$ cat config.mk
export PLATFORM = asap7
export DESIGN_NAME = mix_column_sched_flat
export DESIGN_NICKNAME = d
export VERILOG_FILES = /design/src/rtl/mix_column_sched_if.sv /design/src/rtl/mix_column_sched.sv /design/src/flat_wrapper.sv
export SDC_FILE = /design/constraint.sdc
export NUM_CORES = 1
export LEC_CHECK = 0
export BUFFER_PORTS_ARGS = -buffer_cell BUFx2_ASAP7_75t_R
export CELL_PAD_IN_SITES_DETAIL_PLACEMENT = 0
export CELL_PAD_IN_SITES_GLOBAL_PLACEMENT = 1
export CORE_MARGIN = 1.2
export CORE_UTILIZATION = 38
export CORNER = BC
export DETAILED_ROUTE_END_ITERATION = 12
export HOLD_SLACK_MARGIN = 12.0
export PLACE_DENSITY_LB_ADDON = 0.1
export SLEW_MARGIN = 30
export SYNTH_ARGS = -nofsm -noshare
export SYNTH_HDL_FRONTEND = slang
export SYNTH_SLANG_ARGS = --single-unit
$ cat constraint.sdc
# times in ps, capacitances in fF
create_clock -name clk -period 244 [get_ports clk]
set_input_delay 48.8 -clock clk [delete_from_list [all_inputs] [get_ports clk]]
set_output_delay 48.8 -clock clk [all_outputs]
set_load 3 [all_outputs]
$ cat src/rtl/mix_column_sched_if.sv
// Datapath side of the Mix_column scheduler:
// column out with load strobe, result in with done level.
interface mix_column_sched_if;
   logic        mc_load;
   logic [15:0] mc_c;
   logic [15:0] mc_d;
   logic        mc_done;

   modport master (
      output mc_load,
      output mc_c,
      input  mc_d,
      input  mc_done
   );

   modport slave (
      input  mc_load,
      input  mc_c,
      output mc_d,
      output mc_done
   );
endinterface

$ cat src/rtl/mix_column_sched.sv
// Round-robin sharing of one Mix_column datapath
// between two requesters, with a hang watchdog.
module mix_column_sched #(
   parameter int TIMEOUT_CYC = 64,
   parameter int CNT_W       = 8
) (
   input  logic               clk,
   input  logic               nrst,
   input  logic               req0,
   input  logic [15:0]        data0,
   input  logic               req1,
   input  logic [15:0]        data1,
   mix_column_sched_if.master mc,
   output logic               ack0,
   output logic               ack1,
   output logic [15:0]        result,
   output logic               err,
   output logic               busy
);

   typedef enum logic [2:0] {
      IDLE, LOAD, ARM, WAIT, RESP
   } state_t;

   localparam logic [CNT_W-1:0] WD_MAX =
      CNT_W'(TIMEOUT_CYC - 1);

   state_t           state;
   state_t           nxt;
   logic             gnt;
   logic             last_gnt;
   logic [CNT_W-1:0] wdog;

   logic             any_req;
   logic             pick;
   logic             timeout;
   logic             done_ok;
   logic             to_resp;
   logic             in_wd;

   logic             load_d;
   logic [15:0]      c_d;
   logic             gnt_d;
   logic             last_d;
   logic [CNT_W-1:0] wdog_d;
   logic             ack0_d;
   logic             ack1_d;
   logic [15:0]      res_d;
   logic             err_d;
   logic             busy_d;

   assign any_req = req0 | req1;
   assign pick    = (req0 & req1) ? ~last_gnt : req1;
   assign in_wd   = (state == ARM) || (state == WAIT);
   assign timeout = in_wd && (wdog == WD_MAX);
   assign done_ok = (state == WAIT) && mc.mc_done;
   assign to_resp = in_wd && (nxt == RESP);

   always_ff @(posedge clk) begin
      if (nrst) begin
         state      <= IDLE;
         gnt        <= 1'b0;
         last_gnt   <= 1'b1;
         wdog       <= '0;
         mc.mc_load <= 1'b0;
         mc.mc_c    <= '0;
         ack0       <= 1'b0;
         ack1       <= 1'b0;
         result     <= '0;
         err        <= 1'b0;
         busy       <= 1'b0;
      end else begin
         state      <= nxt;
         gnt        <= gnt_d;
         last_gnt   <= last_d;
         wdog       <= wdog_d;
         mc.mc_load <= load_d;
         mc.mc_c    <= c_d;
         ack0       <= ack0_d;
         ack1       <= ack1_d;
         result     <= res_d;
         err        <= err_d;
         busy       <= busy_d;
      end
   end

   // a done seen in ARM is left over from the previous op
   always_comb begin
      nxt = state;
      unique case (state)
         IDLE: if (any_req) nxt = LOAD;
         LOAD: nxt = ARM;
         ARM: begin
            if (timeout)
               nxt = RESP;
            else if (!mc.mc_done)
               nxt = WAIT;
         end
         WAIT: if (mc.mc_done || timeout) nxt = RESP;
         RESP: nxt = IDLE;
         default: nxt = IDLE;
      endcase
   end

   always_comb begin
      load_d = (state == IDLE) && any_req;
      c_d    = mc.mc_c;
      gnt_d  = gnt;
      last_d = last_gnt;
      if (load_d) begin
         c_d    = pick ? data1 : data0;
         gnt_d  = pick;
         last_d = pick;
      end
      wdog_d = in_wd ? wdog + CNT_W'(1) : '0;
      ack0_d = to_resp & ~gnt;
      ack1_d = to_resp & gnt;
      res_d  = result;
      if (to_resp)
         res_d = done_ok ? mc.mc_d : '0;
      err_d  = to_resp & ~done_ok;
      busy_d = (nxt != IDLE);
   end

endmodule

$ cat src/flat_wrapper.sv
// flat-port wrapper written by rule: the top's interface ports become plain ports
module mix_column_sched_flat 
#(
   parameter int TIMEOUT_CYC = 64,
   parameter int CNT_W       = 8
)
  (clk, nrst, req0, data0, req1, data1, ack0, ack1, result, err, busy, mc_mc_load, mc_mc_c, mc_mc_d, mc_mc_done);
  mix_column_sched_if mc_i ();
  input  logic clk;
  input  logic nrst;
  input  logic req0;
  input  logic [15:0] data0;
  input  logic req1;
  input  logic [15:0] data1;
  output logic ack0;
  output logic ack1;
  output logic [15:0] result;
  output logic err;
  output logic busy;
  output wire logic [$bits(mc_i.mc_load)-1:0] mc_mc_load;
  output wire logic [$bits(mc_i.mc_c)-1:0] mc_mc_c;
  input wire logic [$bits(mc_i.mc_d)-1:0] mc_mc_d;
  input wire logic [$bits(mc_i.mc_done)-1:0] mc_mc_done;
  assign mc_mc_load = mc_i.mc_load;
  assign mc_mc_c = mc_i.mc_c;
  assign mc_i.mc_d = mc_mc_d;
  assign mc_i.mc_done = mc_mc_done;
  mix_column_sched #(.TIMEOUT_CYC(TIMEOUT_CYC), .CNT_W(CNT_W)) u_core (.clk(clk), .nrst(nrst), .req0(req0), .data0(data0), .req1(req1), .data1(data1), .mc(mc_i), .ack0(ack0), .ack1(ack1), .result(result), .err(err), .busy(busy));
endmodule
==> results_dict.tcl, run 1 <==
set metrics [dict create \
    worst-setup-path-type "reg2reg" \
    drt_pass1_iterations 4 \
    num-fill-cells 450 \
    status "finished clean" \
    cts_tree "built" \
    finClkSkew_ps 3.73 \
    hold_buffers 0 \
    rsz0062_at_grt "false" \
    period_minus_slack_ps 200 \
    post_cts.repair.setup_buffers 0 \
    pwr_density_cell_nw_per_um2 17500 \
    synth_warnings 1 \
    dr_total_vias 2222 \
    area_growth_pct 26.2 \
    drv_slew 0 \
    vdd_drop_max_mv 3.70 \
    numCtsBuffers 5 \
    yosys_register_bits 50 \
    finalSetupTns_ps 0 \
    synth_nets 273 \
    critPathLaunchType "register" \
    overflow 0 \
    hold_viol_final 0 \
    period_share 0.819 \
    num_rows 32 \
    setup_viol 0 \
    grt_pass1_vias 2186 \
    max_freq_mhz 5010 \
    arrival_ps 241 \
    die_area_um2 127 \
    hold_depth 2 \
    crit_path_end_kind "register" \
    grt_max_degree 37 \
    synth.distinct_cells 24 \
    synthCells 220 \
    htreeDepth 2 \
    cap_violations 0 \
    ctsResizeCount 0 \
    fin_cells 367 \
    routed_via_density 6.05 \
    antenna_left 0 \
    port_buffers 89 \
    start_util 0.395 \
    wl_per_cell_um 1.71 \
    clk_pin_slew_worst_paths_ps 31 \
    r2r.worst_path.cells 4 \
    gp_congestion 0.516 \
    die_w_um 11.3 \
    holdCritPathClass "in2reg" \
    ioPinCount 90 \
    drt_iter0_markers 106 \
    cp_max_fo 19 \
    yosysSeqAreaShare 0.486 \
    place_inst 359 \
    avgSynthCellArea_um2 0.136 \
    grt_first_pass_wirelength_um 991 \
    relSlewSlack 0.722 \
    cts_root_buffer "BUFx2" \
    hold_ws_ps 16.8 \
    worstSkewPairLatency_ps 41 \
    cts_sinks 50 \
    drt-total-wl_um 629 \
    core_area_um2 76.0 \
    fin_nets 355 \
    die_h_um 11.3 \
    grt_use_total 0.0610 \
    mappedNetlistArea_um2 30.0 \
    drive_gt1_frac 0.488 \
    cp.required_ps 285 \
    cts.path.max_buffers 2 \
    drc 0 \
    tightest_slew_ps 89.1 \
    antenna_cells 0 \
    hpwlAfterDp_um 459 \
    p_leak_nw 21.9 \
]
[per-stage QoR]
stage	total power, mW	setup WS (ps)	utilization	cell area (µm²)
2_1_floorplan	0.492	49.5	-	30.0
3_3_place_gp	0.538	41.8	0.490	37.3
3_5_place_dp	0.538	42.3	0.490	37.3
4_1_cts	0.667	45.4	0.498	37.9
5_1_grt	0.684	38.2	0.498	37.9
6_report	0.661	44.2	0.498	37.9
[synth_stat cells]
cell | instances | share of area
XOR2x2 | 3 | 0.016
AO221x1 | 16 | 0.078
AOI21x1 | 2 | 0.0078
BUFx6f | 1 | 0.0049
OR2x2 | 2 | 0.0058
OA211x2 | 17 | 0.066
OR3x4 | 1 | 0.0044
NOR3x1 | 1 | 0.0053
AND2x2 | 21 | 0.061
AO32x1 | 17 | 0.066
OAI21x1 | 4 | 0.016
AND3x1 | 6 | 0.017
INVx1 | 43 | 0.063
AO21x1 | 3 | 0.0087
OR3x2 | 1 | 0.0034
OR3x1 | 1 | 0.0029
DFFHQNx1 | 50 | 0.49
OA21x2 | 3 | 0.010
OR2x4 | 1 | 0.0039
NOR2x1 | 4 | 0.012
OR5x2 | 1 | 0.0044
OR4x1 | 1 | 0.0034
NAND2x1 | 7 | 0.020
BUFx2 | 14 | 0.034
[sequential cells by signal, summed over array words and instances, names as in the netlist]
signal and flops:
u_core.mc.mc_c 16, u_core.ack1 1, u_core.state 3, u_core.result 16
u_core.mc.mc_load 1, u_core.wdog 8, u_core.err 1, u_core.gnt 1
u_core.last_gnt 1, u_core.busy 1, u_core.ack0 1
[kinds of logic after synthesis]
group,count (synthesis),share of synthesized area
AND/OR/NAND/NOR,47,0.144
flip-flops,50,0.486
AO/OA/AOI/OAI,62,0.252
buffers and inverters,58,0.102
XOR/XNOR,3,0.0160
[cells in the final DEF, fill, tap and decap left out, drive strengths merged]
cell type / synthesis / routed
BUF: 15 / 97
DFFHQN: 50 / 50
INV: 43 / 44
AND2: 21 / 21
OA211: 17 / 17
AO32: 17 / 17
AO221: 16 / 16
NAND2: 7 / 7
AND3: 6 / 6
OAI21: 4 / 4
NOR2: 4 / 4
OA21: 3 / 3
AO21: 3 / 3
XOR2: 3 / 3
OR2: 3 / 3
OR3: 3 / 3
AOI21: 2 / 2
OR5: 1 / 1
OR4: 1 / 1
NOR3: 1 / 1
[critical path, stage by stage (launching register included)]
cell and delay (ps):
DFFHQNx1 52, OR5x2 45, OR3x2 31, OA21x2 36, AO32x1 31
[worst paths after layout]
path | start | endpoint | slack (ps)
min reg2reg | u_core.gnt$_SDFFE_PP0P_ | u_core.ack1$_SDFF_PP0_ | 38
min | mc_mc_d[7] | u_core.result[7]$_SDFFE_PP0P_ | 17
max | u_core.wdog[0]$_SDFF_PP0_ | u_core.result[11]$_SDFFE_PP0P_ | 44
max reg2reg | u_core.wdog[0]$_SDFF_PP0_ | u_core.result[11]$_SDFFE_PP0P_ | 44
[power by group]
group          internal, mW  total, mW  switching, mW
Combinational        0.0811      0.166         0.0845
Clock                0.0408      0.137         0.0959
Sequential            0.348      0.359         0.0105
Total                 0.470      0.661          0.191
[cell type report]
type                       count  area (µm²)  share of cell area
clock buffer                   7       0.510              0.0135
clock inverter                 1      0.0729             0.00193
inverter                      43        1.88              0.0497
multi-input combinational    112        12.4               0.327
sequential                    50        14.6               0.385
tap                           64        1.87              0.0493
timing repair buffer          90        6.58               0.174
[metal layers]
layer | vias to the layer above | wire, µm | track usage
M7 | - | 0 | 0
M6 | 0 | 0 | 0
M5 | 0 | 56 | 0.0313
M4 | 57 | 68 | 0.0276
M3 | 146 | 255 | 0.104
M2 | 1094 | 250 | 0.139
M1 | 925 | - | -
Power figures use the tool's default switching activity.
==> run 2, diff against run 1 <==
--- a/config.mk
+++ b/config.mk
@@ -5,11 +5,12 @@
 export SDC_FILE = /design/constraint.sdc
 export NUM_CORES = 1
 export LEC_CHECK = 0
+export ABC_AREA = 1
 export BUFFER_PORTS_ARGS = -buffer_cell BUFx2_ASAP7_75t_R
 export CELL_PAD_IN_SITES_DETAIL_PLACEMENT = 0
 export CELL_PAD_IN_SITES_GLOBAL_PLACEMENT = 1
 export CORE_MARGIN = 1.2
-export CORE_UTILIZATION = 38
+export CORE_UTILIZATION = 39
 export CORNER = BC
 export DETAILED_ROUTE_END_ITERATION = 12
 export HOLD_SLACK_MARGIN = 12.0
==> constraint.sdc (replaced) <==
# times in ps, capacitances in fF
create_clock -name clk -period 190 [get_ports clk]
set_input_delay 38 -clock clk [delete_from_list [all_inputs] [get_ports clk]]
set_output_delay 38 -clock clk [all_outputs]
set_load 3 [all_outputs]
==> results_dict.tcl, run 2 <==
set metrics [dict create \
    period_minus_slack_ps 175 \
    yosysTopAreaCellShare 0.425 \
    crit_path_top_delay_cell "DFFHQNx1" \
    grt_max_degree 19 \
    cts_tree "built" \
    synth_warnings 1 \
    die_area_um2 139 \
    crit_path_frequent_cell "AOI21x1" \
    synthFlopType "DFFHQNx1" \
    holdCritPathClass "in2reg" \
    die_w_um 11.8 \
    hold_viol_final 0 \
    most-common-layout-cells "BUFx2, INVx1, DFFHQNx1" \
    drv_slew 0 \
    hold_ws_ps 19.3 \
    dpl_cell_area_um2 42.9 \
    die_h_um 11.8 \
    power_frac_comb 0.318 \
    post_cts.repair.setup_buffers 0 \
    period_share 0.921 \
    worst-setup-path-type "reg2reg" \
    p_leak_nw 27.4 \
    crit_path_end_kind "register" \
    final_util 0.527 \
    antenna_cells 0 \
    drt_pass1_iterations 4 \
    yosys_register_bits 50 \
    worstSkewPairLatency_ps 41 \
    relSlewSlack 0.816 \
    critPathLaunchType "register" \
    cp.required_ps 219 \
    finClkSkew_ps 3.52 \
    max_freq_mhz 5710 \
    overflow 0 \
    clk_pin_slew_worst_paths_ps 32 \
    fin_area_um2 44.9 \
    swShare 0.296 \
    core_area_um2 85.3 \
    clkPwrFrac 0.213 \
    drive_gt1_frac 0.476 \
    ctsResizeCount 0 \
    yosysTopAreaCell "DFFHQNx1" \
    drt-total-wl_um 664 \
    reg.largest.list "u_core.mc.mc_c (16), u_core.result (16), u_core.wdog (8)" \
    grt_first_pass_wirelength_mm 1.12 \
    cts_root_buffer "BUFx2" \
    synth_nets 336 \
    synth.distinct_cells 23 \
    num_rows 34 \
    status "finished clean" \
    routed_via_density 5.32 \
    start_util 0.403 \
    mappedNetlistArea_um2 34.3 \
    async_flop_share 0 \
    drc 0 \
    area_growth_pct 30.8 \
    gp_congestion 0.521 \
    p_switching_uw 299 \
    grt_pass1_vias 2654 \
    htreeDepth 2 \
    drt_iter0_markers 20 \
    final_common_cell "BUFx2" \
    rsz0062_at_grt "false" \
    dr_total_vias 2473 \
    port_buffers 89 \
    grt_use_total 0.0621 \
    vdd_drop_max_mv 5.47 \
    tightest_slew_ps 58.8 \
    netlist_top_cells_area "DFFHQNx1, NAND2x1, OA21x2" \
    cts_sinks 50 \
    cp_max_fo 9 \
    cts.path.max_buffers 2 \
    antenna_left 0 \
    setup_viol 0 \
    pwr_density_cell_nw_per_um2 22500 \
    wl_per_cell_um 1.43 \
    arrival_ps 204 \
    avgSynthCellArea_um2 0.121 \
    hpwlAfterDp_um 514 \
    ioPinCount 90 \
    seq_power_share 0.469 \
    p_int_uw 710 \
    yosysSeqAreaShare 0.425 \
    numCtsBuffers 5 \
    synthCells 283 \
    max_stage_delay_ps 52 \
    cap_violations 0 \
    synth_common_cells "INVx1, DFFHQNx1, NAND2x1, OA21x2, AND2x2" \
    path_cells "NOR2x2 > NAND2x2 > NOR2x1 > AOI21x1 > BUFx3 > NAND2x1 > AOI21x1" \
    synth_most_common_cell "INVx1" \
    fin_nets 449 \
]
-- run 2: changes by cell type in the layout (fill, tap and decap cells not counted), sizes merged, moves of 2 or more --
cell   previous run  this run
AO221            16         0
AND3              6         4
BUF              97       124
OA21              3        33
NAND2             7        43
AO32             17         0
INV              44        56
NOR2              4        12
AOI21             2        21
OR3               3         1
XOR2              3         1
OA211            17         0
AO21              3        21
-- run 2: timing repair --
item,CTS,global route
hold buffers,17,0
setup endpoints to repair,0,0
hold endpoints to repair,19,0
-- run 2: worst paths after layout --
path	cells after the start	startpoint	slack, ps	endpoint
setup reg to reg	7	u_core.wdog[0]$_SDFF_PP0_	15	u_core.result[4]$_SDFFE_PP0P_
hold reg to reg	1	u_core.gnt$_SDFFE_PP0P_	40	u_core.ack0$_SDFF_PP0_
setup / recovery	7	u_core.wdog[0]$_SDFF_PP0_	15	u_core.result[4]$_SDFFE_PP0P_
hold / removal	3	data0[13]	19	u_core.mc.mc_c[13]$_SDFFE_PP0P_
-- run 2: logic make-up (layout without fill, tap and decap cells) --
logic type                after synthesis  in the layout  synth area share
DFF                                    50             50             0.425
buffers and inverters                  66            180            0.0956
AOI/OAI and AO/OA                      78             78             0.233
xor gates and xnor gates                1              1           0.00467
and+or+nand+nor                        88             88             0.242
-- run 2: per-layer routing --
layer,routed length (µm),global-route usage,up-vias
M2,265,0.125,1216
M1,-,-,1095
M6,0,0,0
M7,0,0,-
M5,46,0.0289,0
M3,280,0.117,119
M4,71,0.0352,43
-- run 2: power by group through the flow --
stage | Combinational (mW) | Clock, mW | Sequential [mW]
global route | 0.339 | 0.232 | 0.476
finish | 0.321 | 0.215 | 0.473
detailed placement | 0.317 | 0 | 0.490
floorplan | 0.232 | 0 | 0.490
global placement | 0.317 | 0 | 0.489
CTS | 0.326 | 0.221 | 0.474
-- run 2: per-stage QoR --
stage / setup TNS [ps] / total power [mW] / std cells / setup slack [ps]
2_1_floorplan: -11.9 / 0.723 / 283 / -1.26
3_3_place_gp: 0 / 0.807 / 440 / 21.3
3_5_place_dp: 0 / 0.806 / 440 / 16.9
4_1_cts: 0 / 1.02 / 465 / 13.6
5_1_grt: 0 / 1.05 / 465 / 8.60
6_report: 0 / 1.01 / 465 / 15.0
-- run 2: cell type report --
| type | instances | area (µm²) |
|---|---|---|
| fill | 492 | 40.4 |
| multi-input combinational | 167 | 16.5 |
| sequential | 50 | 14.6 |
| timing repair buffer | 116 | 8.60 |
| inverter | 56 | 2.48 |
| tap | 68 | 1.98 |
| clock buffer | 8 | 0.787 |
-- run 2: worst max-delay path, delay by kind of cell (launching register included) --
kind	cells	cell delay, ps
AO/OA/AOI/OAI	2	23
flip-flops	1	52
AND/OR/NAND/NOR	4	62
buffers and inverters	1	25
==> run 3, diff against run 2 <==
--- a/config.mk
+++ b/config.mk
@@ -10,7 +10,7 @@
 export CELL_PAD_IN_SITES_DETAIL_PLACEMENT = 0
 export CELL_PAD_IN_SITES_GLOBAL_PLACEMENT = 1
 export CORE_MARGIN = 1.2
-export CORE_UTILIZATION = 39
+export CORE_UTILIZATION = 40
 export CORNER = BC
 export DETAILED_ROUTE_END_ITERATION = 12
 export HOLD_SLACK_MARGIN = 12.0
==> constraint.sdc (replaced) <==
# times in ps, capacitances in fF
create_clock -name clk -period 225 [get_ports clk]
set_input_delay 45 -clock clk [delete_from_list [all_inputs] [get_ports clk]]
set_output_delay 45 -clock clk [all_outputs]
set_load 3 [all_outputs]
==> results_dict.tcl, run 3 (synthesized netlist as in run 2, its figures left out) <==
set metrics [dict create \
    cts_tree "built" \
    cap_violations 0 \
    crit_path_top_delay_cell "DFFHQNx1" \
    drt-total-wl_um 652 \
    setup_viol 0 \
    period_share 0.821 \
    area_growth_pct 25.4 \
    finalPower_uw 803 \
    p_leak_nw 26.0 \
    worstSkewPairLatency_ps 41 \
    overflow 0 \
    cts_root_buffer "BUFx2" \
    hold_viol_final 0 \
    post_cts.repair.setup_buffers 0 \
    port_buffers 89 \
    htreeDepth 2 \
    power_frac_comb 0.323 \
    cp_max_fo 17 \
    fin_area_um2 43.0 \
    grt_pass1_vias 2515 \
    fin_nets 429 \
    hold_buffers 1 \
    tightest_slew_ps 96.0 \
    setup_ws_ps 40.3 \
    seq_power_share 0.500 \
    die_w_um 11.7 \
    clkPwrFrac 0.177 \
    ioPinCount 90 \
    numCtsBuffers 5 \
    rsz0062_at_grt "false" \
    antenna_cells 0 \
    arrival_ps 214 \
    multiInputGateArea_um2 16.5 \
    dpl_cell_area_um2 42.4 \
    most-common-layout-cells "BUFx2, INVx1, DFFHQNx1" \
    ctsResizeCount 0 \
    hold_ws_ps 17.5 \
    path_cells "NOR2x2 > NAND2x2 > NOR2x1 > AOI21x1 > BUFx3 > NAND2x1 > AOI21x1" \
    final_common_cell "BUFx2" \
    period_minus_slack_ps 185 \
    cp.required_ps 254 \
    clk_pin_slew_worst_paths_ps 30 \
    holdCritPathClass "in2reg" \
    max_freq_mhz 5410 \
    worstReg2RegEnd "u_core.result[4]$_SDFFE_PP0P_" \
    min_from "mc_mc_d[3]" \
    max_stage_delay_ps 52 \
    vdd_drop_max_mv 4.91 \
    cts.path.max_buffers 2 \
    num_rows 33 \
    grt_max_degree 20 \
    drive_gt1_frac 0.444 \
    worst-setup-path-type "reg2reg" \
    drt_iter0_markers 42 \
    fin_cells 442 \
    antenna_left 0 \
    p_switching_uw 245 \
    core_area_um2 81.8 \
    r2r_slack_ps 40 \
    r2r-start "u_core.wdog[0]$_SDFF_PP0_" \
    hold_path_end "u_core.result[3]$_SDFFE_PP0P_" \
    place_inst 434 \
    p_int_uw 558 \
    dr_total_vias 2409 \
    path_delay_family "simple AND/OR/NAND/NOR gates" \
    crit_path_end_kind "register" \
    finalSetupTns_ps 0 \
    status "finished clean" \
    wl_per_cell_um 1.48 \
    reg.largest.list "u_core.mc.mc_c (16), u_core.result (16), u_core.wdog (8)" \
    start_util 0.420 \
    cts_sinks 50 \
    crit_path_frequent_cell "AOI21x1" \
    final_util 0.526 \
    critPathLaunchType "register" \
    pwr_density_cell_nw_per_um2 18700 \
    swShare 0.305 \
    grt_first_pass_wirelength_mm 1.09 \
    pre_cts_ws_ps 41.1 \
    crit_buf_inv 1 \
    regArea_um2 14.6 \
    gp_congestion 0.509 \
    die_h_um 11.7 \
    finClkSkew_ps 3.56 \
    drv_slew 0 \
    num-fill-cells 503 \
    die_area_um2 136 \
    hold_depth 3 \
    relSlewSlack 0.700 \
    drc 0 \
    grt_use_total 0.0610 \
    r2r.worst_path.cells 7 \
    drt_pass1_iterations 2 \
    hpwlAfterDp_um 502 \
    routed_via_density 5.45 \
]
==> run 3: cell count changes in the layout (fill, tap and decap cells not counted), sizes merged <==
cell | previous run | this run
BUF | 124 | 103
==> run 3: worst max-delay path by stage <==
| stage | from | endpoint | slack, ps | depth (start not counted) |
|---|---|---|---|---|
| 3_3_place_gp | u_core.state[0]$_SDFF_PP0_ | u_core.mc.mc_c[0]$_SDFFE_PP0P_ | 41 | 5 |
| 6_report | u_core.wdog[0]$_SDFF_PP0_ | u_core.result[4]$_SDFFE_PP0P_ | 40 | 7 |
| 4_1_cts | u_core.wdog[0]$_SDFF_PP0_ | u_core.result[11]$_SDFFE_PP0P_ | 38 | 7 |
| 5_1_grt | u_core.wdog[0]$_SDFF_PP0_ | u_core.result[2]$_SDFFE_PP0P_ | 30 | 7 |
| 3_5_place_dp | u_core.state[0]$_SDFF_PP0_ | u_core.mc.mc_c[12]$_SDFFE_PP0P_ | 41 | 5 |
| 2_1_floorplan | u_core.state[0]$_SDFF_PP0_ | u_core.mc.mc_c[0]$_SDFFE_PP0P_ | 32 | 6 |
==> run 3: power groups by stage <==
stage          registers [mW]  logic (mW)  clock network, mW
2_1_floorplan           0.414       0.196                  0
3_3_place_gp            0.415       0.262                  0
3_5_place_dp            0.415       0.262                  0
4_1_cts                 0.402       0.263              0.145
5_1_grt                 0.404       0.273              0.154
6_report                0.402       0.260              0.142
==> run 3: area by class of cell <==
type,instances,share of cell area
Multi-Input combinational cell,167,0.383
Inverter,56,0.0573
Clock buffer,7,0.0119
Sequential cell,50,0.339
Tap cell,66,0.0447
Timing Repair Buffer,96,0.165
==> run 3: worst reg2reg max path, stage by stage, from the launching register on <==
cell,delay [ps]
DFFHQNx1,52
NOR2x2,16
NAND2x2,16
NOR2x1,20
AOI21x1,12
BUFx3,32
NAND2x1,15
AOI21x1,10
==> run 3: layer usage <==
metal  wire length (µm)  global-route usage  up-vias  part of all wire
M7                    0                   0        -                 0
M4                   78              0.0374       46              0.12
M2                  256               0.128     1189              0.39
M1                    -                   -     1054                 -
M3                  267               0.107      120              0.41
M6                    0                   0        0                 0
M5                   50              0.0300        0             0.077
